`src/rtl/picoctrl_core.sv`:
```
// PicoCtrl fetch/execute engine: drives the ROM address, latches the instruction and
// conditionally writes one of four output registers or jumps, at two cycles per instruction.
module picoctrl_core #(
  parameter int unsigned ADDR_W      = 5,
  parameter int unsigned SYNC_STAGES = 2
) (
  input  logic              clk,
  input  logic              reset_n,
  input  logic              en,
  output logic [ADDR_W-1:0] rom_addr,
  input  logic [15:0]       rom_data,
  input  logic [7:0]        cond_in,
  output logic [7:0]        reg0_out,
  output logic [7:0]        reg1_out,
  output logic [7:0]        reg2_out,
  output logic [7:0]        reg3_out,
  output logic              wr_strobe,
  output logic [1:0]        wr_sel,
  output logic              busy
);

  typedef enum logic [1:0] {StIdle, StFetch, StExec} state_e;
  typedef enum logic [1:0] {ActNop, ActWrite, ActJump, ActRsvd} act_e;

  state_e                          state_q, state_d;
  logic [ADDR_W-1:0]               pc_q, pc_d;
  logic [15:0]                     ir_q, ir_d;
  logic [3:0][7:0]                 regs_q, regs_d;
  logic                            wr_strobe_q, wr_strobe_d;
  logic [1:0]                      wr_sel_q, wr_sel_d;
  logic [SYNC_STAGES-1:0][7:0]     sync_q;

  logic [7:0] cond_sync;
  logic [2:0] cond_k;
  logic       cond_v;
  act_e       act;
  logic [1:0] sel;
  logic [7:0] imm;
  logic       cond_true;

  assign cond_sync = sync_q[SYNC_STAGES-1];
  assign cond_k    = ir_q[15:13];
  assign cond_v    = ir_q[12];
  assign act       = act_e'(ir_q[11:10]);
  assign sel       = ir_q[9:8];
  assign imm       = ir_q[7:0];
  assign cond_true = (cond_sync[cond_k] == cond_v);

  // Stage 0 samples the asynchronous inputs; EXEC only ever sees the last stage.
  always_ff @(posedge clk or negedge reset_n) begin
    if (!reset_n) begin
      sync_q <= '0;
    end else begin
      sync_q <= {sync_q[SYNC_STAGES-2:0], cond_in};
    end
  end

  always_comb begin
    state_d     = state_q;
    pc_d        = pc_q;
    ir_d        = ir_q;
    regs_d      = regs_q;
    wr_strobe_d = 1'b0;
    wr_sel_d    = wr_sel_q;
    case (state_q)
      StIdle: begin
        if (en) state_d = StFetch;
      end
      StFetch: begin
        // rom_data is only trusted here, so X outside FETCH never reaches ir.
        ir_d    = rom_data;
        state_d = StExec;
      end
      StExec: begin
        pc_d = pc_q + ADDR_W'(1);
        if (cond_true) begin
          case (act)
            ActWrite: begin
              regs_d[sel] = imm;
              wr_strobe_d = 1'b1;
              wr_sel_d    = sel;
            end
            ActJump: pc_d = imm[ADDR_W-1:0];
            default: ;
          endcase
        end
        state_d = en ? StFetch : StIdle;
      end
      default: state_d = StIdle;
    endcase
  end

  always_ff @(posedge clk or negedge reset_n) begin
    if (!reset_n) begin
      state_q     <= StIdle;
      pc_q        <= '0;
      ir_q        <= '0;
      regs_q      <= '0;
      wr_strobe_q <= 1'b0;
      wr_sel_q    <= 2'd0;
    end else begin
      state_q     <= state_d;
      pc_q        <= pc_d;
      ir_q        <= ir_d;
      regs_q      <= regs_d;
      wr_strobe_q <= wr_strobe_d;
      wr_sel_q    <= wr_sel_d;
    end
  end

  assign rom_addr  = pc_q;
  assign reg0_out  = regs_q[0];
  assign reg1_out  = regs_q[1];
  assign reg2_out  = regs_q[2];
  assign reg3_out  = regs_q[3];
  assign wr_strobe = wr_strobe_q;
  assign wr_sel    = wr_sel_q;
  assign busy      = (state_q != StIdle);

endmodule
```
`config.mk`:
```
export PLATFORM = ihp-sg13g2
export DESIGN_NAME = picoctrl_core
export DESIGN_NICKNAME = d
export VERILOG_FILES = /design/src/rtl/picoctrl_core.sv
export SDC_FILE = /design/constraint.sdc
export NUM_CORES = 1
export LEC_CHECK = 0
export ABC_AREA = 1
export BUFFER_PORTS_ARGS = -buffer_cell sg13g2_buf_2
export CAP_MARGIN = 20
export CELL_PAD_IN_SITES_DETAIL_PLACEMENT = 2
export CELL_PAD_IN_SITES_GLOBAL_PLACEMENT = 2
export CORE_MARGIN = 20
export CORE_UTILIZATION = 33
export CTS_BUF_LIST = sg13g2_buf_16
export DETAILED_ROUTE_END_ITERATION = 10
export PLACE_DENSITY_LB_ADDON = 0.1
export SYNTH_ARGS = -nofsm -noshare
export SYNTH_HDL_FRONTEND = slang
export SYNTH_SLANG_ARGS = --single-unit
```
`constraint.sdc`:
```
create_clock -name clk -period 1.15 [get_ports clk]
set_input_delay 0.23 -clock clk [delete_from_list [all_inputs] [get_ports clk]]
set_output_delay 0.23 -clock clk [all_outputs]
set_load 0.03 [all_outputs]
```
==> metrics.md, run 1 <==
| Metric | Value |
|---|---|
| Critical Path RT | 1.25 ns |
| Post-synthesis sequential area ratio | 65.4% |
| Max clock buf depth | 2 |
| DRT Wirelength | 12000 um |
| Via count | 2420 |
| Total clock sinks | 74 |
| Critical Path Most Common Cell | nand2_2 |
| Initial antenna violation count | 0 |
| Max-cap viol count | 0 |
| Synthesized net count | 326 |
| Slowest stage cell, crit path | dfrbpq_2 |
| Core area | 16100 um2 |
| Synth warnings | 1 |
| Pre-antenna DRT Iters | 4 |
| Crit end category | flop |
| Critical Path Max Stage Delay | 0.23 ns |
| Share of layout cells above drive strength 1 | 28.8% |
| Remaining global-route overflow | 0 |
| Fin worst setup slack | -0.145 ns |
| WL per Instance | 27.3 um |
| Routed length on Metal2 | 6650 um |
| Distinct cells, synth | 21 |
| Fmax | 0.772 GHz |
| VDD IR max | 19.4 mV |
| Max-fanout violation count | 1 |
| Die width | 170 um |
| Synth Register Bits | 74 |
| Setup TNS | -3.45 ns |
| Ant diodes | 0 |
| Port bufs | 67 |
| FF-to-FF Start | ir_q[13]$_DFFE_PN0P_ |
| Crit share post-route | 113% |
| Avg Cell Area, Syn | 18.5 um2 |
| Num CTS Buffers | 17 |
| Min Hold Slack | 0.105 ns |
| CTS tree | built |
| Final Max Slew Viols | 0 |
| Std cell rows | 33 |
| Outcome | complete, but fails checks |
| Cells after Synth | 299 |
| CTS root buf | buf_16 |
| Metal3 wire length | 5260 um |
| R2r endpoint | reg2_out[2]$_DFFE_PN0P_ |
| Routed Antenna Nets | 0 |
| CTS hold repair buffers | 0 |
| Synthesis-to-finish area growth | 34.3% |
| Tightest Hold Check Type | in2reg |
| Leakage | 586 nW |
| CP endpoint | reg2_out[2]$_DFFE_PN0P_ |
| Clk_skew | 0.00545 ns |
| Via/cell ratio | 5.49 |
| Area of the mapped netlist | 5540 um2 |
| H-tree Lvls | 4 |
| Critical path class | reg2reg |
| Arrival time at the worst endpoint | 1.39 ns |
| Num ports | 68 |
| Largest net degree at the start of global routing | 17 |
| Die footprint | 28800 um2 |
| Global-route wire length before repair | 18700 um |
| Reg2Reg Depth | 13 |
| Routability Congestion | 0.497 |
| Power Dens Cells | 1240 nW/um2 |
| Slew headroom | 89.1% |
| Fillers | 1021 |
| Worst Path Max Fanout | 6 |
| Fin nets | 455 |
| DRC viols | 0 |
| Latest clock arrival within the worst-skew pair | 0.21 ns |
| Crit path launch type | flop |
| Worst R2R Setup Slack | -0.15 ns |
| Starting density of the core | 34.4% |
| Minimum clock period | 1.30 ns |
| Least-Margin Pin Slew | 0.273 ns |
| GRT Util Overall | 5.98% |
| Crit. Startpoint | ir_q[13]$_DFFE_PN0P_ |
| Vias in the first global route | 2748 |
| Initial DRC count | 76 |
| Final hold vios | 0 |
| Tapcells | 0 |
| Failing checks | fanout limit, setup timing |
| Worst path cell trace | nand2_1 > nand3_1 > nand3_1 > nand2_2 > nand2_2 > nand3_1 > buf_4 > buf_4 > inv_8 > nand2_2 > buf_4 > nand2_2 > nand2_1 |
| WL Metal4 | 112 um |
| Die H | 170 um |
| RSZ-0062 raised after global routing | yes |
| Final setup viols | 39 |
| HPWL Detailed | 8850 um |
| Clk slew on worst S/H paths | 0.03 ns |
==> how the worst min path moves through the flow <==
stage,startpoint,endpoint,slack [ns],depth (start not counted)
final,cond_in[0],sync_q[0]$_DFF_PN0_,0.11,1
after floorplan,sync_q[0]$_DFF_PN0_,cond_sync[0]$_DFF_PN0_,0.18,0
after global placement,sync_q[5]$_DFF_PN0_,cond_sync[5]$_DFF_PN0_,0.18,0
after detailed placement,sync_q[1]$_DFF_PN0_,cond_sync[1]$_DFF_PN0_,0.19,0
after CTS,cond_in[5],sync_q[5]$_DFF_PN0_,0.09,1
after global routing,cond_in[4],sync_q[4]$_DFF_PN0_,0.09,1
==> Yosys cell counts, drive strengths merged <==
library cell	count	share of area (%)
and3	1	0.23
xnor2	3	0.79
nand2	102	13
inv	21	2.3
nand3	49	8.0
nand2b	4	0.65
nor2b	2	0.33
a21oi	4	0.65
buf	11	2.6
o21ai	11	1.8
nor2	8	1.3
a21o	1	0.23
nand4	3	0.59
mux2	5	1.6
dfrbpq	74	65
==> registers in the layout, indices dropped and copies added (netlist names), 2 cells and up <==
name,cells
reg0_out,8
ir_q,16
reg1_out,8
state_q,2
cond_sync,8
reg2_out,8
rom_addr,5
sync_q,8
wr_sel,2
reg3_out,8
==> placed cells by master, fill, tap and decap left out <==
cell type  Yosys  layout
nand3_1       49      49
a21oi_1        4       2
nand2b_1       4       4
buf_16         0      17
nor2b_1        2       2
a21o_1         1       1
nor2_2         4       4
and3_2         1       1
o21ai_1       11      11
buf_1          6      33
nand2_1      100      92
a21oi_2        0       2
inv_1         18      33
nand2_2        2      10
dfrbpq_2       0       2
nand4_1        3       3
xnor2_1        3       3
mux2_1         5       5
inv_8          0       1
buf_8          3       4
buf_4          2       8
buf_2          0      76
inv_4          2       2
nor2_1         4       4
dfrbpq_1      74      72
==> stage by stage <==
step	area [um2]	utilization (%)	total power (W)	worst slack [ns]	std cells
global placement	6390	39.7	0.00614	-0.0506	395
detailed placement	6390	39.7	0.00618	-0.0877	395
floorplan	5540	-	0.00549	0.0244	299
global route	7450	46.2	0.00964	-0.269	441
finish	7450	46.2	0.00926	-0.145	441
CTS	7350	45.6	0.00935	-0.0928	434
==> critical path, delay by kind of cell, from the launching register on <==
kind                   cells  cell delay (ns)
DFF                        1             0.23
buffers and inverters      4             0.35
and+or+nand+nor            9             0.61
==> where the power goes <==
group	internal (W)	switching [W]
logic	0.000601	0.000973
registers	0.00430	0.000295
clock network	0.00217	0.000924
total	0.00707	0.00219
==> kinds of logic (layout without fill, tap and decap cells) <==
| family | after synthesis | after routing | synth area share (%) |
|---|---|---|---|
| DFF | 74 | 74 | 65.4 |
| xor gates and xnor gates | 3 | 3 | 0.786 |
| AOI/OAI and AO/OA | 16 | 16 | 2.68 |
| muxes | 5 | 5 | 1.64 |
| buffers and inverters | 32 | 174 | 4.88 |
| and+or+nand+nor | 169 | 169 | 24.6 |
==> routing by layer <==
metal	up-vias	share of wire, %	global-route usage, %
Metal5	-	0	0
Metal4	0	0.93	0
Metal3	18	44	9.15
Metal2	1102	55	15.5
Metal1	1300	-	-
==> area by class of cell <==
cell class / instances / area [um2] / area share (%)
timing repair buffer: 121 / 1140 / 15.3
clock inverter: 15 / 81.6 / 1.10
clock buffer: 17 / 771 / 10.4
sequential: 74 / 3630 / 48.7
multi-input combinational: 193 / 1690 / 22.7
inverter: 21 / 138 / 1.85
==> what timing repair did <==
item / 4_1_cts / 5_1_grt
pin swaps: 10 / 3
setup buffers: 7 / 7
gates resized for setup: 10 / 5
endpoints found under the setup margin: 37 / 40
Power figures use the tool's default switching activity.
==> run 2, diff against run 1 <==
BUFFER_PORTS_ARGS = -buffer_cell sg13g2_buf_4   (was -buffer_cell sg13g2_buf_2)
==> run 2 against run 1 <==
Against the previous run: the flow still finishes with violations (fanout limit, setup timing); clock-buffer cell count unchanged; worst hold slack improved by 0.0037 ns; clock power is essentially flat; total power grew 4.3%; flip-flop and latch count is the same; cell count fell by 0.68%; non-clock buffer count is 3 lower; sequential share of layout area fell by 3.7 points; via count decreased by 3.3%; highest routed layer unchanged.
==> metrics.md, run 2 (synthesized netlist as in run 1, its figures left out) <==
| Metric | Value |
|---|---|
| Routability Congestion | 0.500 |
| Metal3 wire length | 5190 um |
| Via/cell ratio | 5.34 |
| Placed cells | 394 |
| Clk_skew | 0.00890 ns |
| HPWL Detailed | 9190 um |
| Power Dens Cells | 1200 nW/um2 |
| Critical path class | reg2reg |
| Max-fanout violation count | 1 |
| Die H | 170 um |
| Leakage | 565 nW |
| Max-cap viol count | 0 |
| Fmax | 0.752 GHz |
| Internal cell power | 0.00738 W |
| Pre-antenna DRT Iters | 4 |
| Sw Share | 23.6% |
| DRC viols | 0 |
| Crit share post-route | 116% |
| Crit. Startpoint | ir_q[13]$_DFFE_PN0P_ |
| Ant diodes | 0 |
| Share of layout cells above drive strength 1 | 40.0% |
| Latest clock arrival within the worst-skew pair | 0.21 ns |
| CTS root buf | buf_16 |
| Port bufs | 67 |
| Utilization after layout | 50.0% |
| Fin area | 8050 um2 |
| DRT Wirelength | 12500 um |
| WL Metal4 | 37 um |
| FF/Latch Area | 3630 um2 |
| Fin worst setup slack | -0.181 ns |
| Final setup viols | 39 |
| Critical Path RT | 1.24 ns |
| Global-route wire length before repair | 19400 um |
| Worst Path Max Fanout | 6 |
| Slew headroom | 85.7% |
| Die footprint | 28800 um2 |
| Fin nets | 452 |
| Arrival time at the worst endpoint | 1.42 ns |
| Final hold vios | 0 |
| Crit end category | flop |
| Crit path launch type | flop |
| Reg2Reg Depth | 13 |
| Routed Antenna Nets | 0 |
| Tightest Hold Check Type | in2reg |
| CP endpoint | reg2_out[1]$_DFFE_PN0P_ |
| Most common cell after layout, fill and taps aside | dfrbpq_1 |
| Starting density of the core | 34.4% |
| WL per Instance | 28.6 um |
| RSZ-0062 raised after global routing | yes |
| Max clock buf depth | 2 |
| Synthesis-to-finish area growth | 45.3% |
| Sw power | 0.00228 W |
| Multi-input logic area | 1850 um2 |
| Logic pwr share | 20.0% |
| VDD IR max | 10.5 mV |
| Max reg flops | 16 |
| Finished Layout Cells | 438 |
| FF-to-FF Start | ir_q[13]$_DFFE_PN0P_ |
| Die width | 170 um |
| Clock power frac | 31.9% |
| Num ports | 68 |
| Core area | 16100 um2 |
| R2r endpoint | reg2_out[1]$_DFFE_PN0P_ |
| CTS tree | built |
| H-tree Lvls | 4 |
| Most frequent cells in the layout | 72 x dfrbpq_1, 71 x buf_4, 53 x nand2_2 |
| Vias in the first global route | 2692 |
| Via count | 2340 |
| Most flop-heavy register | ir_q |
| Least-Margin Pin Slew | 0.360 ns |
| Overall Power | 0.00965 W |
| Total clock sinks | 74 |
| Worst R2R Setup Slack | -0.18 ns |
| Initial DRC count | 71 |
| Fillers | 979 |
| Clk slew on worst S/H paths | 0.02 ns |
| Num CTS Buffers | 17 |
| Failing checks | fanout limit, setup timing |
| GRT Util Overall | 6.16% |
| Remaining global-route overflow | 0 |
| Tapcells | 0 |
| Std cell rows | 33 |
| Initial antenna violation count | 0 |
| Minimum clock period | 1.33 ns |
| Final Max Slew Viols | 0 |
| Area post-placement | 6780 um2 |
| Routed length on Metal2 | 7310 um |
| Largest net degree at the start of global routing | 17 |
| Outcome | complete, but fails checks |
| Flop pwr share | 48.1% |
[run 2: how the worst min path moves through the flow]
stage                              from                      to  slack, ns  cells after the start
global route                 cond_in[1]     sync_q[1]$_DFF_PN0_       0.09                      1
detailed placement  sync_q[5]$_DFF_PN0_  cond_sync[5]$_DFF_PN0_       0.19                      0
finish                       cond_in[1]     sync_q[1]$_DFF_PN0_       0.11                      1
floorplan           sync_q[0]$_DFF_PN0_  cond_sync[0]$_DFF_PN0_       0.18                      0
CTS                          cond_in[7]     sync_q[7]$_DFF_PN0_        0.1                      1
global placement    sync_q[0]$_DFF_PN0_  cond_sync[0]$_DFF_PN0_       0.18                      0
[run 2: power by group through the flow]
stage / clock network (W) / logic (W) / registers, W
6_report: 0.00308 / 0.00193 / 0.00464
5_1_grt: 0.00323 / 0.00211 / 0.00470
4_1_cts: 0.00314 / 0.00188 / 0.00464
3_5_place_dp: 0 / 0.00179 / 0.00463
3_3_place_gp: 0 / 0.00175 / 0.00462
2_1_floorplan: 0 / 0.000526 / 0.00496
[run 2: layer usage]
layer   vias up  share of wire, %  global-route usage (%)
Metal5        -                 0                       0
Metal4        0              0.30                       0
Metal3       10                41                    9.08
Metal2     1032                58                    16.4
Metal1     1298                 -                       -
[run 2: cell type report]
| type | count | area share, % |
|---|---|---|
| Clock buffer | 17 | 9.58 |
| Timing Repair Buffer | 118 | 19.7 |
| Sequential cell | 74 | 45.1 |
| Clock inverter | 15 | 1.01 |
| Inverter | 21 | 1.71 |
| Multi-Input combinational cell | 193 | 23.0 |
[run 2: stage by stage]
stage / hold slack [ns] / TNS, ns / setup WS (ns)
2_1_floorplan: 0.184 / 0 / 0.0244
6_report: 0.109 / -5.55 / -0.181
3_3_place_gp: 0.185 / -0.382 / -0.0440
3_5_place_dp: 0.185 / -2.99 / -0.126
5_1_grt: 0.0887 / -8.77 / -0.257
4_1_cts: 0.0982 / -3.39 / -0.129
[run 2: what timing repair did]
item	CTS	global route
pin swaps	9	11
hold buffers	0	0
setup buffers	9	5
gates resized for setup	34	37
endpoints found under the setup margin	38	40
[run 2: worst max-delay path: stages (launching register included)]
cell and delay [ns]:
dfrbpq_2 0.23, buf_2 0.10, a21oi_2 0.05, nand2_1 0.04
nand3_1 0.13, nand3_1 0.08, nand3_1 0.09, buf_4 0.11
buf_8 0.08, inv_8 0.03, nand2_2 0.07, buf_8 0.11
nand2_2 0.04, nand2_2 0.04
==> run 3, diff against run 2 <==
CORE_ASPECT_RATIO = 0.6   (was not set)
==> run 3 against run 2 <==
Against the previous run: the run still ends with fanout limit, setup timing unresolved; die area up 1.2%; final area down 1.6%; sequential share of layout area up 0.74 points; core utilization up 0.19 points; total power down 0.32%; wire length up 2.8%; flip-flop and latch count unchanged; critical path type unchanged; critical endpoint is now reg0_out[3]$_DFFE_PN0P_.
==> metrics.md, run 3 (synthesized netlist as in run 1, its figures left out) <==
| Metric | Value |
|---|---|
| Port bufs | 67 |
| Core area | 15800 um2 |
| Via count | 2362 |
| DRT Wirelength | 12900 um |
| Utilization after layout | 50.2% |
| Tapcells | 0 |
| Most common cell after layout, fill and taps aside | buf_4 |
| Routability Congestion | 0.491 |
| Slew headroom | 91.1% |
| Share of layout cells above drive strength 1 | 36.0% |
| Fin nets | 453 |
| Num ports | 68 |
| Max reg flops | 16 |
| Fmax | 0.775 GHz |
| Power Dens Cells | 1210 nW/um2 |
| Least-Margin Pin Slew | 0.222 ns |
| Remaining global-route overflow | 0 |
| Fillers | 965 |
| Latest clock arrival within the worst-skew pair | 0.22 ns |
| Crit path launch type | flop |
| WL Metal4 | 28 um |
| Multi-input logic area | 1790 um2 |
| Max clock buf depth | 2 |
| Num CTS Buffers | 17 |
| Setup TNS | -4.21 ns |
| Pre-antenna DRT Iters | 4 |
| Fin worst setup slack | -0.141 ns |
| Slowest stage cell, crit path | dfrbpq_2 |
| Most frequent cells in the layout | 73 x buf_4, 72 x dfrbpq_1, 62 x nand2_1 |
| FF/Latch Area | 3630 um2 |
| Clk_skew | 0.00834 ns |
| Routed Antenna Nets | 0 |
| Final setup viols | 39 |
| Synthesis-to-finish area growth | 42.9% |
| Initial antenna violation count | 0 |
| Pre-CTS setup slack | -0.150 ns |
| Worst Path Max Fanout | 8 |
| Global-route wire length before repair | 20200 um |
| Routed length on Metal2 | 7000 um |
| H-tree Lvls | 4 |
| Max-fanout violation count | 1 |
| Crit end category | flop |
| VDD IR max | 20.0 mV |
| CTS root buf | buf_16 |
| Failing checks | fanout limit, setup timing |
| Max-cap viol count | 0 |
| GRT Util Overall | 6.37% |
| Starting density of the core | 35.1% |
| Initial DRC count | 70 |
| Tightest Hold Check Type | in2reg |
| Std cell rows | 25 |
| Minimum clock period | 1.29 ns |
| Die footprint | 29100 um2 |
| Critical Path Most Common Cell | nand2_1 |
| Min Hold Slack | 0.102 ns |
| Critical Path Max Stage Delay | 0.22 ns |
| Arrival time at the worst endpoint | 1.39 ns |
| Ant diodes | 0 |
| Metal3 wire length | 5860 um |
| WL per Instance | 29.4 um |
| Outcome | complete, but fails checks |
| Leakage | 550 nW |
| HPWL Detailed | 9640 um |
| Vias in the first global route | 2796 |
| Critical Path RT | 1.25 ns |
| CTS tree | built |
| Total clock sinks | 74 |
| Most flop-heavy register | ir_q |
| Final hold vios | 0 |
| CTS hold repair buffers | 0 |
| Via/cell ratio | 5.38 |
| Crit share post-route | 112% |
| RSZ-0062 raised after global routing | yes |
| Critical path class | reg2reg |
| Worst path cell trace | nor2_2 > nor2b_1 > nand2_1 > nand3_1 > nand3_1 > nand2_2 > nand4_1 > buf_4 > nand2_1 > nand2_1 |
| Top sig layer | Metal4 |
| Die width | 207 um |
| Largest net degree at the start of global routing | 17 |
| Clk slew on worst S/H paths | 0.02 ns |
| Die H | 140 um |
| Final Max Slew Viols | 0 |
| DRC viols | 0 |
## run 3: worst max-delay path: cells and delay by family (launching register included)
family	cells	cell delay, ns
buffers and inverters	1	0.15
AND/OR/NAND/NOR	9	0.79
flip-flops	1	0.22
## run 3: final timing paths
| kind | from | depth (start not counted) | end | slack, ns |
|---|---|---|---|---|
| setup reg to reg | ir_q[13]$_DFFE_PN0P_ | 10 | reg0_out[3]$_DFFE_PN0P_ | -0.14 |
| hold reg to reg | sync_q[5]$_DFF_PN0_ | 0 | cond_sync[5]$_DFF_PN0_ | 0.19 |
| min in group asynchronous | reset_n | 1 | reg3_out[5]$_DFFE_PN0P_ | 0.23 |
| setup / recovery | ir_q[13]$_DFFE_PN0P_ | 10 | reg0_out[3]$_DFFE_PN0P_ | -0.14 |
| max in group asynchronous | reset_n | 3 | reg2_out[5]$_DFFE_PN0P_ | 0.54 |
| hold / removal | cond_in[7] | 1 | sync_q[7]$_DFF_PN0_ | 0.10 |
## run 3: repair_timing
action | CTS | global route
setup endpoints to repair | 38 | 40
resized for setup | 43 | 7
pin swaps | 9 | 3
setup buffers | 8 | 4
## run 3: power by group
part / total, W / switching [W] / internal [W]
clock network: 0.00309 / 0.000920 / 0.00217
logic: 0.00190 / 0.00102 / 0.000882
registers: 0.00463 / 0.000331 / 0.00430
## run 3: through the flow
step	cells	cell area (um2)	power, W
2_1_floorplan	299	5540	0.00549
3_3_place_gp	395	6740	0.00638
3_5_place_dp	395	6740	0.00643
4_1_cts	435	7860	0.00971
5_1_grt	439	7920	0.0100
6_report	439	7920	0.00962
## run 3: final cells by class
type,instances,area share [%]
multi-input combinational,193,22.6
timing repair buffer,119,19.1
clock buffer,17,9.73
clock inverter,15,1.03
inverter,21,1.74
sequential,74,45.8
## run 3: metal layers
metal	global-route usage, %	vias up
Metal5	0	-
Metal4	0	0
Metal3	10.5	8
Metal2	15.6	1064
Metal1	-	1290
